[src/rtl/regfile_write_arbiter_pkg.sv]
//------------------------------------------------------------------------------
// regarb_pkg : shared constants for the register-file write arbiter
// Rev 1.0
//------------------------------------------------------------------------------
`default_nettype none

package regarb_pkg;

  localparam int NUM_REQ_DEF = 3;
  localparam int ADDR_W_DEF  = 3;
  localparam int DATA_W_DEF  = 32;
  localparam int CNT_W_DEF   = 16;

  localparam int REQ_ALU  = 0;
  localparam int REQ_LOAD = 1;
  localparam int REQ_DBG  = 2;

  function automatic int ptr_w(input int n);
    return (n > 1) ? $clog2(n) : 1;
  endfunction

endpackage

`default_nettype wire

[src/rtl/regfile_write_arbiter_if.sv]
//------------------------------------------------------------------------------
// regfile_write_arbiter_if : requester handshake and register-file write port
// Rev 1.0
//------------------------------------------------------------------------------
`default_nettype none

interface regfile_write_arbiter_if
  import regarb_pkg::*;
#(
  parameter int NUM_REQ = NUM_REQ_DEF,
  parameter int ADDR_W  = ADDR_W_DEF,
  parameter int DATA_W  = DATA_W_DEF
);

  logic [NUM_REQ-1:0]        req_valid;
  logic [NUM_REQ*ADDR_W-1:0] req_addr;
  logic [NUM_REQ*DATA_W-1:0] req_data;
  logic [NUM_REQ-1:0]        req_ready;
  logic                      reg_write;
  logic [ADDR_W-1:0]         write_reg;
  logic [DATA_W-1:0]         write_data;

  modport master (
    output req_valid, req_addr, req_data,
    input  req_ready, reg_write, write_reg, write_data
  );

  modport slave (
    input  req_valid, req_addr, req_data,
    output req_ready, reg_write, write_reg, write_data
  );

endinterface

`default_nettype wire

[src/rtl/regfile_write_arbiter_rr_arbiter.sv]
//------------------------------------------------------------------------------
// rr_arbiter : combinational round-robin pick starting at rr_ptr
// Rev 1.0
//------------------------------------------------------------------------------
`default_nettype none

module rr_arbiter
  import regarb_pkg::*;
#(
  parameter int NUM_REQ = NUM_REQ_DEF,
  parameter int PTR_W   = ptr_w(NUM_REQ_DEF)
) (
  input  logic [NUM_REQ-1:0] req_valid,
  input  logic [PTR_W-1:0]   rr_ptr,
  input  logic               hold,
  output logic [NUM_REQ-1:0] grant,
  output logic [PTR_W-1:0]   winner
);

  int   idx;
  logic found;

  always_comb begin
    grant  = '0;
    winner = '0;
    found  = 1'b0;
    idx    = 0;
    for (int k = 0; k < NUM_REQ; k++) begin
      idx = int'(rr_ptr) + k;
      if (idx >= NUM_REQ) idx = idx - NUM_REQ;
      if (!found && req_valid[idx]) begin
        found      = 1'b1;
        grant[idx] = 1'b1;
        winner     = PTR_W'(idx);
      end
    end
    if (hold) grant = '0;
  end

endmodule

`default_nettype wire

[src/rtl/regfile_write_arbiter.sv]
//------------------------------------------------------------------------------
// regfile_write_arbiter : round-robin sharing of the register-file write port
// Optional: REGARB_R0_PROTECT_EN makes r0 read-only. Rev 1.0
//------------------------------------------------------------------------------
`default_nettype none

module regfile_write_arbiter
  import regarb_pkg::*;
#(
  parameter int NUM_REQ = NUM_REQ_DEF,
  parameter int ADDR_W  = ADDR_W_DEF,
  parameter int DATA_W  = DATA_W_DEF,
  parameter int CNT_W   = CNT_W_DEF
) (
  input  logic                 clk,
  input  logic                 rst_n,
  regfile_write_arbiter_if.slave bus,
  input  logic                 hold,
  output logic [NUM_REQ-1:0]   last_grant,
  output logic [CNT_W-1:0]     wr_count,
  output logic                 r0_drop
);

  localparam int PTR_W = ptr_w(NUM_REQ);

  logic [PTR_W-1:0]   rr_ptr;
  logic [NUM_REQ-1:0] grant;
  logic [PTR_W-1:0]   winner;
  logic               transfer;
  logic               drop;
  logic [ADDR_W-1:0]  win_addr;
  logic [DATA_W-1:0]  win_data;
  logic [ADDR_W-1:0]  addr_arr [NUM_REQ];
  logic [DATA_W-1:0]  data_arr [NUM_REQ];
  logic               reg_write_q;
  logic [ADDR_W-1:0]  write_reg_q;
  logic [DATA_W-1:0]  write_data_q;

  for (genvar i = 0; i < NUM_REQ; i++) begin : g_unpack
    assign addr_arr[i] = bus.req_addr[i*ADDR_W +: ADDR_W];
    assign data_arr[i] = bus.req_data[i*DATA_W +: DATA_W];
  end

  rr_arbiter #(
    .NUM_REQ (NUM_REQ),
    .PTR_W   (PTR_W)
  ) u_rr_arbiter (
    .req_valid (bus.req_valid),
    .rr_ptr    (rr_ptr),
    .hold      (hold),
    .grant     (grant),
    .winner    (winner)
  );

  assign bus.req_ready = grant;
  assign transfer      = |grant;
  assign win_addr      = addr_arr[winner];
  assign win_data      = data_arr[winner];

`ifdef REGARB_R0_PROTECT_EN
  assign drop = transfer && (win_addr == '0);
`else
  assign drop = 1'b0;
`endif

  // Pointer and last_grant follow every grant, even one whose write is dropped.
  always_ff @(posedge clk or negedge rst_n) begin
    if (!rst_n) begin
      rr_ptr       <= '0;
      last_grant   <= '0;
      reg_write_q  <= 1'b0;
      write_reg_q  <= '0;
      write_data_q <= '0;
      wr_count     <= '0;
    end else begin
      reg_write_q <= transfer && !drop;
      if (transfer) begin
        last_grant <= grant;
        rr_ptr     <= (winner == PTR_W'(NUM_REQ - 1)) ? '0 : winner + 1'b1;
      end
      if (transfer && !drop) begin
        write_reg_q  <= win_addr;
        write_data_q <= win_data;
        wr_count     <= wr_count + 1'b1;
      end
    end
  end

`ifdef REGARB_R0_PROTECT_EN
  always_ff @(posedge clk or negedge rst_n) begin
    if (!rst_n) r0_drop <= 1'b0;
    else        r0_drop <= drop;
  end
`else
  assign r0_drop = 1'b0;
`endif

  assign bus.reg_write  = reg_write_q;
  assign bus.write_reg  = write_reg_q;
  assign bus.write_data = write_data_q;

endmodule

`default_nettype wire

[src/flat_wrapper.sv]
// flat-port wrapper written by rule: the top's interface ports become plain ports
module regfile_write_arbiter_flat import regarb_pkg::*;
#(
  parameter int NUM_REQ = NUM_REQ_DEF,
  parameter int ADDR_W  = ADDR_W_DEF,
  parameter int DATA_W  = DATA_W_DEF,
  parameter int CNT_W   = CNT_W_DEF
)
  (clk, rst_n, hold, last_grant, wr_count, r0_drop, bus_req_valid, bus_req_addr, bus_req_data, bus_req_ready, bus_reg_write, bus_write_reg, bus_write_data);
  regfile_write_arbiter_if #(.NUM_REQ(NUM_REQ), .ADDR_W(ADDR_W), .DATA_W(DATA_W)) bus_i ();
  input  logic clk;
  input  logic rst_n;
  input  logic hold;
  output logic [NUM_REQ-1:0] last_grant;
  output logic [CNT_W-1:0] wr_count;
  output logic r0_drop;
  input wire logic [$bits(bus_i.req_valid)-1:0] bus_req_valid;
  input wire logic [$bits(bus_i.req_addr)-1:0] bus_req_addr;
  input wire logic [$bits(bus_i.req_data)-1:0] bus_req_data;
  output wire logic [$bits(bus_i.req_ready)-1:0] bus_req_ready;
  output wire logic [$bits(bus_i.reg_write)-1:0] bus_reg_write;
  output wire logic [$bits(bus_i.write_reg)-1:0] bus_write_reg;
  output wire logic [$bits(bus_i.write_data)-1:0] bus_write_data;
  assign bus_i.req_valid = bus_req_valid;
  assign bus_i.req_addr = bus_req_addr;
  assign bus_i.req_data = bus_req_data;
  assign bus_req_ready = bus_i.req_ready;
  assign bus_reg_write = bus_i.reg_write;
  assign bus_write_reg = bus_i.write_reg;
  assign bus_write_data = bus_i.write_data;
  regfile_write_arbiter #(.NUM_REQ(NUM_REQ), .ADDR_W(ADDR_W), .DATA_W(DATA_W), .CNT_W(CNT_W)) u_core (.clk(clk), .rst_n(rst_n), .bus(bus_i), .hold(hold), .last_grant(last_grant), .wr_count(wr_count), .r0_drop(r0_drop));
endmodule
[config.mk]
export PLATFORM = ihp-sg13g2
export DESIGN_NAME = regfile_write_arbiter_flat
export DESIGN_NICKNAME = d
export VERILOG_FILES = /design/src/rtl/regfile_write_arbiter_pkg.sv /design/src/rtl/regfile_write_arbiter_if.sv /design/src/rtl/regfile_write_arbiter_rr_arbiter.sv /design/src/rtl/regfile_write_arbiter.sv /design/src/flat_wrapper.sv
export SDC_FILE = /design/constraint.sdc
export NUM_CORES = 1
export LEC_CHECK = 0
export ABC_CLOCK_PERIOD_IN_PS = 2130
export BUFFER_PORTS_ARGS = -buffer_cell sg13g2_buf_2
export CORE_AREA = 18 18 96 175
export CTS_CLUSTER_DIAMETER = 150
export DETAILED_ROUTE_END_ITERATION = 8
export DIE_AREA = 0 0 114 193
export PLACE_DENSITY = 0.87
export SLEW_MARGIN = 20
export SYNTH_ARGS = -nofsm -noshare
export SYNTH_HDL_FRONTEND = slang
export SYNTH_HIERARCHICAL = 1
export SYNTH_SLANG_ARGS = --single-unit
[constraint.sdc]
create_clock -name clk -period 2.13 [get_ports clk]
set_input_delay 0.426 -clock clk [delete_from_list [all_inputs] [get_ports clk]]
set_output_delay 0.426 -clock clk [all_outputs]
set_load 0.01 [all_outputs]
; ---- After elaboration in Yosys (flattened, before gate mapping)
; Cells that the tools add are included.
[classes]
bitwise_logic = 3
magnitude_cmp = 10
reduce_logical = 8
n_addsub = 7
n_eq_ne = 1
n_mux = 34
[op_table]
columns = operator, n
row1 = $mux 32, 5
row2 = $ge 32x1->1 const B, 3
row3 = $lt 32x4->1 const B, 3
row4 = $bmux 32 s2, 1
row5 = $mux 3, 6
row6 = $add 16x1->16 const B, 1
row7 = $mux 1, 11
row8 = $mux 2, 4
row9 = $sub 3x2->4 const B, 2
row10 = $bmux 1 s2, 3
row11 = $bmux 3 s2, 1
row12 = $demux 1 s2, 3
row13 = $ge 3x2->1 const B, 2
row14 = $or 3x3->3, 2
row15 = $logic_and 1x1->1, 5
row16 = $add 2x1->3 const B, 1
row17 = $add 2x2->3 const B, 1
row18 = $ge 3x3->1 const B, 1
row19 = $not 2->3, 1
row20 = $reduce_or 3->1, 1
row21 = $sub 2x2->3 const B, 1
row22 = $add 2x1->2 const B, 1
row23 = $eq 2x2->1 const B, 1
row24 = $ge 2x2->1 const B, 1
row25 = $logic_not 1->1, 2
[totals]
input_bits = 111
wordCells = 69
reg_bits = 57

; ---- Logic depth before layout (Yosys ltp)
; Gate-level depths: netlist of the first run.
[logic_depth]
depth_word = 16
ltp_mapped = 9
mapped_depth_nobuf = 7

; ---- Modules after synthesis
; Netlist of the first run, hierarchy kept.
[modules_own_cells]
columns = mod, instances, area_per_inst_um2, cells_per_inst, seq_area_each_um2
row1 = regfile_write_arbiter, 1, 5097.1, 268, 2792.4
row2 = rr_arbiter, 1, 154.2, 18, 0.0

; ---- Least setup slack after synthesis of the first run
; No wires, ideal clock.
[synth_timing]
path_type = input-to-reg
start = input port bus_req_valid[1]
end = register u_core.wr_count[11]
path_slack_ns = 0.479
t_required_ns = 2.007
arrival_ns = 1.527
path_stages = 8
n_path_buf = 1
path_cell_list = nor2_1 > o21ai_1 > nor3_1 > nor3_1 > buf_1 > nor4_2 > nand4_1 > xnor2_1
[synth_via]
elab_chain_cells = 12
word_cells_on_any_way = 22
classes_between = mux: 15 / bitwise: 2 / reduce/logical: 5
[synth_lines]
columns = item, line
row1 = start: declaration, flat_wrapper.sv:17  ; input wire logic [$bits(bus_i.req_valid)-1:0] bus_req_valid;
row2 = $bmux 1 s2, regfile_write_arbiter_rr_arbiter.sv:31  ; if (!found && req_valid[idx]) begin
row3 = $mux 1 (implied by the code) (2 in a row), regfile_write_arbiter_rr_arbiter.sv:31
row4 = $mux 1, regfile_write_arbiter_rr_arbiter.sv:31
row5 = $logic_not 1->1, regfile_write_arbiter_rr_arbiter.sv:31
row6 = $logic_and 1x1->1, regfile_write_arbiter_rr_arbiter.sv:31
row7 = $mux 1, regfile_write_arbiter_rr_arbiter.sv:31
row8 = $logic_not 1->1, regfile_write_arbiter_rr_arbiter.sv:31
row9 = $logic_and 1x1->1, regfile_write_arbiter_rr_arbiter.sv:31
row10 = $mux 3 *, regfile_write_arbiter_rr_arbiter.sv:31
row11 = $mux 3 *, regfile_write_arbiter_rr_arbiter.sv:37  ; if (hold) grant = '0;
row12 = named net bus_req_ready[0], flat_wrapper.sv:20  ; output wire logic [$bits(bus_i.req_ready)-1:0] bus_req_ready;
row13 = $reduce_or 3->1 *, regfile_write_arbiter.sv:56  ; assign transfer = |grant;
row14 = end signal: assignment, regfile_write_arbiter.sv:84  ; wr_count <= wr_count + 1'b1;
row15 = end: declaration, regfile_write_arbiter.sv:20  ; output logic [CNT_W-1:0] wr_count,
; The timed path passes the listed nets; every way through them passes the cells marked *. The select of a mux whose other input is x is not followed.
; A chain may end at the register's enable or synchronous reset.

; ---- Worst setup path in the final report of the first run
[layout_timing]
start = register u_core.rr_ptr[1]
end = register u_core.write_data_q[10], in the netlist u_core/bus.write_data[10]
[layout_via]
elab_chain_cells = 16
word_cells_on_any_way = 55
classes_between = add/sub: 5 / order compare: 9 / mux: 30 / bitwise: 3 / reduce/logical: 8
[layout_lines]
columns = item, line
row1 = start: declaration, regfile_write_arbiter.sv:26  ; logic [PTR_W-1:0] rr_ptr;
row2 = start signal: assignment, regfile_write_arbiter.sv:79  ; rr_ptr <= (winner == PTR_W'(NUM_REQ - 1)) ? '0 : winner + 1'b1;
row3 = "parallel branches: the longest is 11 deep, another holds $sub 3x2->4", -
row4 = $mux 2 *, regfile_write_arbiter_rr_arbiter.sv:31
row5 = named net u_core.winner[1], regfile_write_arbiter.sv:28  ; logic [PTR_W-1:0] winner;
row6 = $not 2->3 (implied by the code) *, regfile_write_arbiter.sv:58  ; assign win_data = data_arr[winner];
row7 = $bmux 32 s2 *, regfile_write_arbiter.sv:58
row8 = $mux 32 (implied by the code) * (2 in a row), regfile_write_arbiter.sv:58
row9 = end signal: assignment, regfile_write_arbiter.sv:83  ; write_data_q <= win_data;
row10 = end: declaration, regfile_write_arbiter.sv:37  ; logic [DATA_W-1:0] write_data_q;
; Mark *: on every way through the listed nets, which the timed path passes. The select of a mux whose other input is x is not followed.

==> results of run 1 <==
==> final timing paths <==
check                                       endpoint  slack, ns                      start  cells after the start
max                        u_core/bus.write_data[10]       0.54           u_core/rr_ptr[1]                      9
min in group asynchronous   u_core/bus.write_data[4]       0.38                      rst_n                      1
max reg2reg                u_core/bus.write_data[10]       0.54           u_core/rr_ptr[1]                      9
min                        u_core/bus.write_data[26]       0.30  u_core/bus.write_data[26]                      2
max in group asynchronous  u_core/bus.write_data[12]       1.20                      rst_n                      3
min reg2reg                u_core/bus.write_data[26]       0.30  u_core/bus.write_data[26]                      2
==> layout make-up <==
cell class              count  area [um2]  area share, %
flip-flops and latches     57        2792          35.94
multi-input cells         202        2270          29.22
repair buffers            212        1880          24.19
clock buffers              17       749.3          9.645
clock inverters             7       38.10         0.4904
inverters                   6       32.66         0.4204
tie cells                   1       7.258        0.09341
==> per-stage QoR <==
step	hold WS [ns]	power [W]	utilization (%)	area, um2
after floorplan	0.2856	0.002893	-	5253
after global placement	0.2700	0.003501	57.93	6982
after detailed placement	0.2879	0.003561	57.93	6982
after CTS	0.3044	0.005126	64.47	7769
after global routing	0.3144	0.005325	64.47	7769
final	0.3028	0.005090	64.47	7769
==> Yosys cell counts (4+ instances only) <==
master / instances / area share (%)
nand2_1: 6 / 0.83
dfrbpq_1: 57 / 53
a22oi_1: 35 / 7.2
a21o_1: 5 / 1.2
nand3_1: 5 / 0.86
mux2_1: 35 / 12
nor2_1: 41 / 5.7
inv_1: 6 / 0.62
nand4_1: 6 / 1.2
buf_1: 17 / 2.3
a21oi_1: 38 / 6.6
nor3_1: 4 / 0.69
xnor2_1: 14 / 3.9
==> critical path, cell delays in order, from the launching register on <==
cell	delay, ns
dfrbpq_1	0.21
nand2b_1	0.12
a21o_1	0.15
a21oi_1	0.11
inv_1	0.17
nor2_2	0.11
buf_1	0.17
buf_1	0.20
a22oi_1	0.12
a21oi_1	0.10
==> cells in the final DEF (no fill, tap or decap) <==
cell type  Yosys  final
dfrbpq_1      57     57
xnor2_1       14     14
a22oi_1       35     35
nor2_2         1      1
buf_2          3    171
nand2b_1       3      3
a21o_1         5      5
buf_1         17     38
tielo          1      1
buf_16         0     16
buf_4          0      2
nor3_1         4      4
a21oi_1       38     38
and2_1         1      1
inv_1          6     13
o21ai_1        3      3
nor2_1        41     41
nand3_1        5      5
nand3b_1       1      1
nand2_1        6      6
xor2_1         2      2
nor4_2         1      1
buf_8          0      2
nor3_2         1      1
nand4_1        6      6
mux2_1        35     35
==> cells by family (layout without fill, tap and decap cells) <==
| group | count (synthesis) | count (layout) | synth area share, % |
|---|---|---|---|
| other | 1 | 1 | 0.1382 |
| muxes | 35 | 35 | 12.09 |
| AOI/OAI and AO/OA | 81 | 81 | 15.52 |
| DFF | 57 | 57 | 53.17 |
| buffers and inverters | 26 | 242 | 3.490 |
| and+or+nand+nor | 70 | 70 | 11.16 |
| xor gates and xnor gates | 16 | 16 | 4.423 |
==> metal layers <==
metal   global-route usage, %  part of all wire, %  wire length [um]  vias up
Metal3                  12.29                   38              5677       98
Metal4                 0.3400                  4.2               621        0
Metal2                  26.43                   58              8574     1362
Metal5                      0                    0                 0        -
Metal1                      -                    -                 -     1500
==> power by group through the flow <==
| stage | combinational (W) | clock [W] | sequential (W) |
|---|---|---|---|
| after CTS | 0.00134 | 0.00156 | 0.00223 |
| after global routing | 0.00146 | 0.00160 | 0.00226 |
| after detailed placement | 0.00133 | 0 | 0.00223 |
| after global placement | 0.00129 | 0 | 0.00222 |
| final | 0.00133 | 0.00154 | 0.00222 |
| after floorplan | 0.000608 | 0 | 0.00229 |
==> metrics.md, run 1 <==
| Metric | Value |
|---|---|
| Status | `finished, violations left` |
| Synth Register Bits | `57` |
| Fill count | `591` |
| # DRC | `0` |
| I/O pins | `170` |
| Area growth syn-to-layout | `47.91%` |
| RD Place Congestion | `0.5754` |
| Pre-CTS setup slack | `0.3711 ns` |
| Fin. Hold Viols | `0` |
| Distinct cells, synth | `23` |
| Max-Cap Viols | `0` |
| PortBufs | `168` |
| Initial Util | `43.59%` |
| Initial antenna violation count | `0` |
| Worst Path Class, Setup | `reg2reg` |
| Die area | `22000 um2` |
| Core ar. | `12050 um2` |
| TNS Setup | `0 ns` |
| Clk Latency, worst-skew pair | `0.29 ns` |
| Mapped Area | `5253 um2` |
| Finished Layout Cells | `502` |
| Largest register FFs | `32` |
| DIE HEIGHT | `193 um` |
| Pin count of the biggest net entering global routing | `17` |
| PwrDens | `655.1 nW/um2` |
| Iteration count of the initial detailed-routing pass | `4` |
| Final period util | `74.73%` |
| RSZ-0062 raised after global routing | `no` |
| Worst Clk Skew | `0.005525 ns` |
| Antenna cells | `0` |
| Post-cts sizing count | `0` |
| CTS tree | `built` |
| Maximum clock rate | `628.2 MHz` |
| Fin crit period | `1.592 ns` |
| Post-Syn Nets | `397` |
| P_sw | `0.001273 W` |
| Well Taps | `0` |
| WP data arrival | `1.75 ns` |
| Int Power | `0.003817 W` |
| Detail Route Antenna Nets | `0` |
| Total GRT Usage | `9.392%` |
| Worst setup SP type | `flip-flop` |
| Root Driver | `buf_8` |
| Crit path capture type | `flip-flop` |
| Number of global-route vias before repair | `2938` |
| Ys flop type | `dfrbpq_1` |
| Required @ worst endpoint | `2.29 ns` |
| Drt wl/cell | `29.63 um` |
| CTS Sinks | `57` |
| Sw frac | `25.01%` |
| DIE WIDTH | `114 um` |
| Clock transition at the registers of the reported paths | `0.03 ns` |
| Comb power frac | `26.1%` |
| Yosys warnings | `5` |
| Clock share of power | `30.2%` |
| Rows | `41` |
| Failing checks | `max-fanout violations` |
| Post-CTS Setup Inserts | `0` |
| Remaining Overflow, GRT | `0` |
| Hold WC Path Type | `reg2reg` |
| Via density per instance | `5.896` |
| First-pass GRT wire length | `21.73 mm` |
| Setup Viol. Count Final | `0` |
| CTS hold repair buffers | `0` |
| Seq/Total Area, Yosys | `53.17%` |
| Max-slew violations | `0` |
| Initial DRC Count | `261` |
| Post-detail-place hpwl | `12.10 mm` |
| H-tree depth | `4` |
| Lkg Pwr | `334.3 nW` |
| Worst VDD drop | `5.445 mV` |
| Total CTS buffers | `17` |
| Final WL | `14.87 mm` |
| Seq pwr share | `43.7%` |
| Inst Count DP | `478` |
| Max Root-Sink Buffers | `2` |
| Via count | `2960` |
| Nets | `608` |
| Worst-path fanout max | `8` |
| Worst slew pin tran | `0.2643 ns` |
| Worst setup margin | `0.5382 ns` |
| Relative max-transition margin | `89.46%` |
| Share of layout cells above drive strength 1 | `38.65%` |
| Pins over their fanout limit | `1` |
| Post-synthesis cell count | `286` |
| Mean Syn Cell Area | `18.37 um2` |
No activity file was read; power rests on OpenSTA's default activity.
==> inputs of run 2 (changes only) <==
--- a/config.mk
+++ b/config.mk
@@ -5,7 +5,7 @@
 export SDC_FILE = /design/constraint.sdc
 export NUM_CORES = 1
 export LEC_CHECK = 0
-export ABC_CLOCK_PERIOD_IN_PS = 2130
+export ABC_CLOCK_PERIOD_IN_PS = 1600
 export BUFFER_PORTS_ARGS = -buffer_cell sg13g2_buf_2
 export CORE_AREA = 18 18 96 175
 export CTS_CLUSTER_DIAMETER = 150
==> constraint.sdc (replaced) <==
create_clock -name clk -period 1.6 [get_ports clk]
set_input_delay 0.32 -clock clk [delete_from_list [all_inputs] [get_ports clk]]
set_output_delay 0.32 -clock clk [all_outputs]
set_load 0.01 [all_outputs]
==> metrics.md, run 2 (synthesized netlist as in run 1, its figures left out) <==
| Metric | Value |
|---|---|
| Rows | `41` |
| Detail Route Antenna Nets | `0` |
| Max Root-Sink Buffers | `2` |
| Drt wl/cell | `28.28 um` |
| DIE HEIGHT | `193 um` |
| Iteration count of the initial detailed-routing pass | `4` |
| Pre-CTS setup slack | `-0.04326 ns` |
| PwrDens | `867.6 nW/um2` |
| TNS Setup | `0 ns` |
| Hold WC Path Type | `in2async` |
| Setup Viol. Count Final | `0` |
| Antenna cells | `0` |
| Via density per instance | `5.723` |
| Crit. Startpoint | `u_core/rr_ptr[0]` |
| Metal2 wire length | `8.362 mm` |
| Max-Cap Viols | `0` |
| Lkg Pwr | `331.8 nW` |
| Clock transition at the registers of the reported paths | `0.03 ns` |
| Total GRT Usage | `9.038%` |
| # DRC | `0` |
| R2r setup slk | `0.16 ns` |
| Seq pwr share | `43.7%` |
| Relative max-transition margin | `89.74%` |
| Clk Latency, worst-skew pair | `0.29 ns` |
| Sw frac | `24.78%` |
| Crit path capture type | `flip-flop` |
| RD Place Congestion | `0.6005` |
| I/O pins | `170` |
| Pins over their fanout limit | `1` |
| Worst VDD drop | `6.657 mV` |
| Cell mode on critical path | `nor3_2` |
| Largest register FFs | `32` |
| Worst slew pin tran | `0.2572 ns` |
| Reg2reg end | `u_core/wr_count[14]` |
| P_sw | `0.001685 W` |
| Total CTS buffers | `17` |
| Max incr delay on CP | `0.22 ns` |
| Worst setup margin | `0.1568 ns` |
| Util after Layout | `65.03%` |
| Core ar. | `12050 um2` |
| Critical R2R Launch | `u_core/rr_ptr[0]` |
| Final period util | `90.20%` |
| Initial Util | `43.59%` |
| First-pass GRT wire length | `20.70 mm` |
| Fin. Hold Viols | `0` |
| WP data arrival | `1.61 ns` |
| Area growth syn-to-layout | `49.19%` |
| DIE WIDTH | `114 um` |
| Required @ worst endpoint | `1.77 ns` |
| RSZ-0062 raised after global routing | `no` |
| Worst-path fanout max | `7` |
| Final WL | `14.28 mm` |
| Pin count of the biggest net entering global routing | `17` |
| Die area | `22000 um2` |
| Clock share of power | `29.9%` |
| Setup crit end | `u_core/wr_count[14]` |
| CTS tree | `built` |
| Int Power | `0.005114 W` |
| DR WL Metal3 | `5.332 mm` |
| CP Cell Sequence | `nand2b_1 > a21o_1 > a21oi_1 > nor3_2 > buf_2 > nor3_2 > nand4_1 > xnor2_1` |
| Initial antenna violation count | `0` |
| Comb power frac | `26.4%` |
| Dpl cell area | `7034 um2` |
| Nets | `611` |
| CTS hold repair buffers | `0` |
| Share of layout cells above drive strength 1 | `41.19%` |
| Finished Layout Cells | `505` |
| Worst setup SP type | `flip-flop` |
| Initial DRC Count | `139` |
| Post-detail-place hpwl | `11.99 mm` |
| Metal4 wire len | `578 um` |
| Worst reg-to-reg path cell count | `8` |
| Fill count | `578` |
| Via count | `2890` |
| CP max-delay cell | `dfrbpq_1` |
| Fin area | `7836 um2` |
| Worst Path Class, Setup | `reg2reg` |
| Worst Clk Skew | `0.006528 ns` |
| Max-slew violations | `0` |
| Maximum clock rate | `692.9 MHz` |
| Most frequent cells in the layout | `buf_2, dfrbpq_1, nor2_1` |
| Status | `finished, violations left` |
| Inst Count DP | `481` |
| Fin crit period | `1.443 ns` |
| Root Driver | `buf_8` |
| Well Taps | `0` |
| H-tree depth | `4` |
| Remaining Overflow, GRT | `0` |
| Most common cell after layout, fill and taps aside | `buf_2` |
| PortBufs | `168` |
| CTS Sinks | `57` |
| Failing checks | `max-fanout violations` |
| Number of global-route vias before repair | `2826` |
## run 2: what timing repair did
item | CTS | global route
endpoints found under the setup margin | 0 | 26
setup buffers | 0 | 0
resized for setup | 0 | 5
## run 2: through the flow
step,hold WS [ns],power (W)
after floorplan,0.2856,0.003851
after global placement,0.2687,0.004700
after detailed placement,0.2853,0.004776
after CTS,0.1933,0.006835
after global routing,0.1864,0.007112
final,0.2111,0.006799
## run 2: critical path, delay by kind of cell (launching register included)
family / cells / cell delay, ns
buf+inv: 1 / 0.11
flops: 1 / 0.22
compound gates: 2 / 0.27
xor+xnor: 1 / 0.12
simple gates: 4 / 0.60
## run 2: how the worst min path moves through the flow
stage,start,cells after the start,to,slack [ns]
global placement,u_core/wr_count[15],1,u_core/wr_count[15],0.27
detailed placement,u_core/wr_count[15],1,u_core/wr_count[15],0.29
global route,rst_n,1,u_core/bus.write_data[5],0.19
CTS,rst_n,1,u_core/bus.write_data[5],0.19
floorplan,u_core/wr_count[15],1,u_core/wr_count[15],0.29
finish,rst_n,1,u_core/bus.write_data[5],0.21
## run 2: power by group through the flow
stage | combinational [W] | clock, W | sequential (W)
final | 0.00179 | 0.00204 | 0.00297
after global routing | 0.00197 | 0.00212 | 0.00302
after CTS | 0.00180 | 0.00206 | 0.00297
after detailed placement | 0.00180 | 0 | 0.00298
after global placement | 0.00174 | 0 | 0.00296
after floorplan | 0.000809 | 0 | 0.00304
## run 2: final cells by class
| class | instances | area [um2] | share of cell area (%) |
|---|---|---|---|
| Sequential cell | 57 | 2794 | 35.66 |
| Multi-Input combinational cell | 202 | 2277 | 29.06 |
| Timing Repair Buffer | 215 | 1938 | 24.73 |
| Clock buffer | 17 | 749.3 | 9.562 |
| Clock inverter | 7 | 38.10 | 0.4862 |
| Inverter | 6 | 32.66 | 0.4168 |
| Tie cell | 1 | 7.258 | 0.09261 |
## run 2: metal layers
metal	part of all wire (%)	GRT usage, %
Metal4	4.0	0.4462
Metal3	37	11.72
Metal5	0.035	0
Metal2	59	25.46
==> inputs of run 3 (changes only) <==
--- a/config.mk
+++ b/config.mk
@@ -5,13 +5,13 @@
 export SDC_FILE = /design/constraint.sdc
 export NUM_CORES = 1
 export LEC_CHECK = 0
-export ABC_CLOCK_PERIOD_IN_PS = 1600
+export ABC_CLOCK_PERIOD_IN_PS = 1300
 export BUFFER_PORTS_ARGS = -buffer_cell sg13g2_buf_2
-export CORE_AREA = 18 18 96 175
+export CORE_AREA = 18 18 99 181
 export CTS_CLUSTER_DIAMETER = 150
 export DETAILED_ROUTE_END_ITERATION = 8
-export DIE_AREA = 0 0 114 193
-export PLACE_DENSITY = 0.87
+export DIE_AREA = 0 0 117 199
+export PLACE_DENSITY = 0.85
 export SLEW_MARGIN = 20
 export SYNTH_ARGS = -nofsm -noshare
 export SYNTH_HDL_FRONTEND = slang
==> constraint.sdc (replaced) <==
create_clock -name clk -period 1.3 [get_ports clk]
set_input_delay 0.26 -clock clk [delete_from_list [all_inputs] [get_ports clk]]
set_output_delay 0.26 -clock clk [all_outputs]
set_load 0.01 [all_outputs]
==> metrics.md, run 3 (synthesized netlist as in run 1, its figures left out) <==
| Metric | Value |
|---|---|
| Pin count of the biggest net entering global routing | `17` |
| Required @ worst endpoint | `1.46 ns` |
| CP Cell Sequence | `nand2b_1 > a21o_1 > a21oi_2 > nor3_2 > buf_1 > nor3_2 > buf_8 > nand4_1 > xnor2_1` |
| DIE HEIGHT | `199 um` |
| Worst reg-to-reg path cell count | `9` |
| Hold WC Path Type | `in2reg` |
| Critical R2R Launch | `u_core/rr_ptr[1]` |
| Root Driver | `buf_8` |
| Worst hold path stage count | `3` |
| PwrDens | `1050 nW/um2` |
| Fin crit period | `1.302 ns` |
| Detail Route Antenna Nets | `0` |
| Worst VDD drop | `16.32 mV` |
| Final period util | `100.1%` |
| Reg2reg end | `u_core/wr_count[15]` |
| Hold_sp | `bus_req_data[93]` |
| Post-detail-place hpwl | `12.66 mm` |
| Worst slew pin tran | `0.2461 ns` |
| Via count | `3053` |
| Largest register FFs | `32` |
| Clock transition at the registers of the reported paths | `0.03 ns` |
| Setup Viol. Count Final | `1` |
| DIE WIDTH | `117 um` |
| Worst setup SP type | `flip-flop` |
| Remaining Overflow, GRT | `0` |
| Share of layout cells above drive strength 1 | `46.92%` |
| Antenna cells | `0` |
| Status | `finished, violations left` |
| Total GRT Usage | `9.046%` |
| Rows | `42` |
| Initial DRC Count | `141` |
| Hold Crit Endpoint | `u_core/bus.write_data[29]` |
| Final WL | `15.37 mm` |
| Hold WS | `0.1974 ns` |
| Worst-path fanout max | `7` |
| Max-Cap Viols | `0` |
| CP max-delay cell | `dfrbpq_2` |
| Drt wl/cell | `29.56 um` |
| Core ar. | `12800 um2` |
| Max Root-Sink Buffers | `2` |
| Max incr delay on CP | `0.20 ns` |
| Initial Util | `41.03%` |
| Number of global-route vias before repair | `2947` |
| Pins over their fanout limit | `1` |
| WP data arrival | `1.47 ns` |
| First-pass GRT wire length | `22.46 mm` |
| Clk Latency, worst-skew pair | `0.29 ns` |
| R2r setup slk | `-0.002 ns` |
| Via density per instance | `5.871` |
| Dpl cell area | `7359 um2` |
| Most frequent cells in the layout | `buf_2, dfrbpq_1, nor2_1` |
| PortBufs | `168` |
| Fin area | `8346 um2` |
| Lkg Pwr | `357.2 nW` |
| Failing checks | `max-fanout violations, negative setup slack` |
| Area growth syn-to-layout | `58.89%` |
| Crit path capture type | `flip-flop` |
| Most common cell after layout, fill and taps aside | `buf_2` |
| Iteration count of the initial detailed-routing pass | `6` |
| Worst setup margin | `-0.001744 ns` |
| Total CTS buffers | `17` |
| RSZ-0062 raised after global routing | `yes` |
| Nets | `626` |
| Max-slew violations | `0` |
| # DRC | `0` |
| I/O pins | `170` |
| Die area | `23280 um2` |
| Initial antenna violation count | `0` |
| Tot Pwr | `0.008760 W` |
| CTS Sinks | `57` |
| Maximum clock rate | `768.2 MHz` |
| Fin. Hold Viols | `0` |
| Worst Path Class, Setup | `reg2reg` |
| Cell mode on critical path | `nor3_2` |
| CTS tree | `built` |
| Worst Clk Skew | `0.003077 ns` |
| H-tree depth | `4` |
| Fill count | `632` |
| RD Place Congestion | `0.5888` |
| Well Taps | `0` |
| Relative max-transition margin | `90.18%` |
run 3: where the power goes:
group | switching (W) | internal (W) | total, W
logic | 0.00123 | 0.00137 | 0.00259
clock network | 0.000653 | 0.00185 | 0.00250
registers | 0.000303 | 0.00336 | 0.00366
run 3: layout make-up:
type	instances	area, um2	share of cell area, %
multi-input combinational	202	2332	27.93
clock inverter	7	38.10	0.4565
clock buffer	17	749.3	8.978
inverter	6	36.29	0.4348
tie	1	7.258	0.08696
timing repair buffer	230	2388	28.61
sequential	57	2796	33.50
run 3: metrics by stage:
stage	setup TNS (ns)	setup WS, ns	util [%]	cells
6_report	-0.001744	-0.001744	65.19	520
5_1_grt	-0.7139	-0.06741	65.19	520
3_3_place_gp	-1.080	-0.04115	57.43	488
4_1_cts	0	0.001275	63.99	514
2_1_floorplan	0	0.002829	-	286
3_5_place_dp	-3.159	-0.1176	57.48	489
run 3: timing repair:
item	4_1_cts	5_1_grt
setup buffers	1	7
hold buffers	0	0
setup endpoints to repair	40	45
gates resized for setup	7	21
pin swaps	2	36
run 3: how the worst max path moves through the flow:
stage                          start                   endpoint  slack (ns)  cells after the start
floorplan           bus_req_valid[1]        u_core/wr_count[14]       0.003                      8
global placement    bus_req_valid[2]  u_core/bus.write_data[31]       -0.04                     11
detailed placement  bus_req_valid[0]  u_core/bus.write_data[20]       -0.12                     11
CTS                 u_core/rr_ptr[1]           bus_req_ready[2]       0.001                      5
global route        u_core/rr_ptr[1]        u_core/wr_count[15]       -0.07                      9
finish              u_core/rr_ptr[1]        u_core/wr_count[15]      -0.002                      9
run 3: critical path, delay by kind of cell (launching register included):
kind                      cells  cell delay (ns)
AOI/OAI and AO/OA             2             0.25
xor gates and xnor gates      1             0.13
buffers and inverters         2             0.19
DFF                           1             0.20
and+or+nand+nor               4             0.41
run 3: metal layers:
| layer | GRT usage, % | wire (um) |
|---|---|---|
| Metal5 | 0 | 0 |
| Metal4 | 0.1031 | 796 |
| Metal3 | 11.50 | 5646 |
| Metal2 | 26.71 | 8927 |
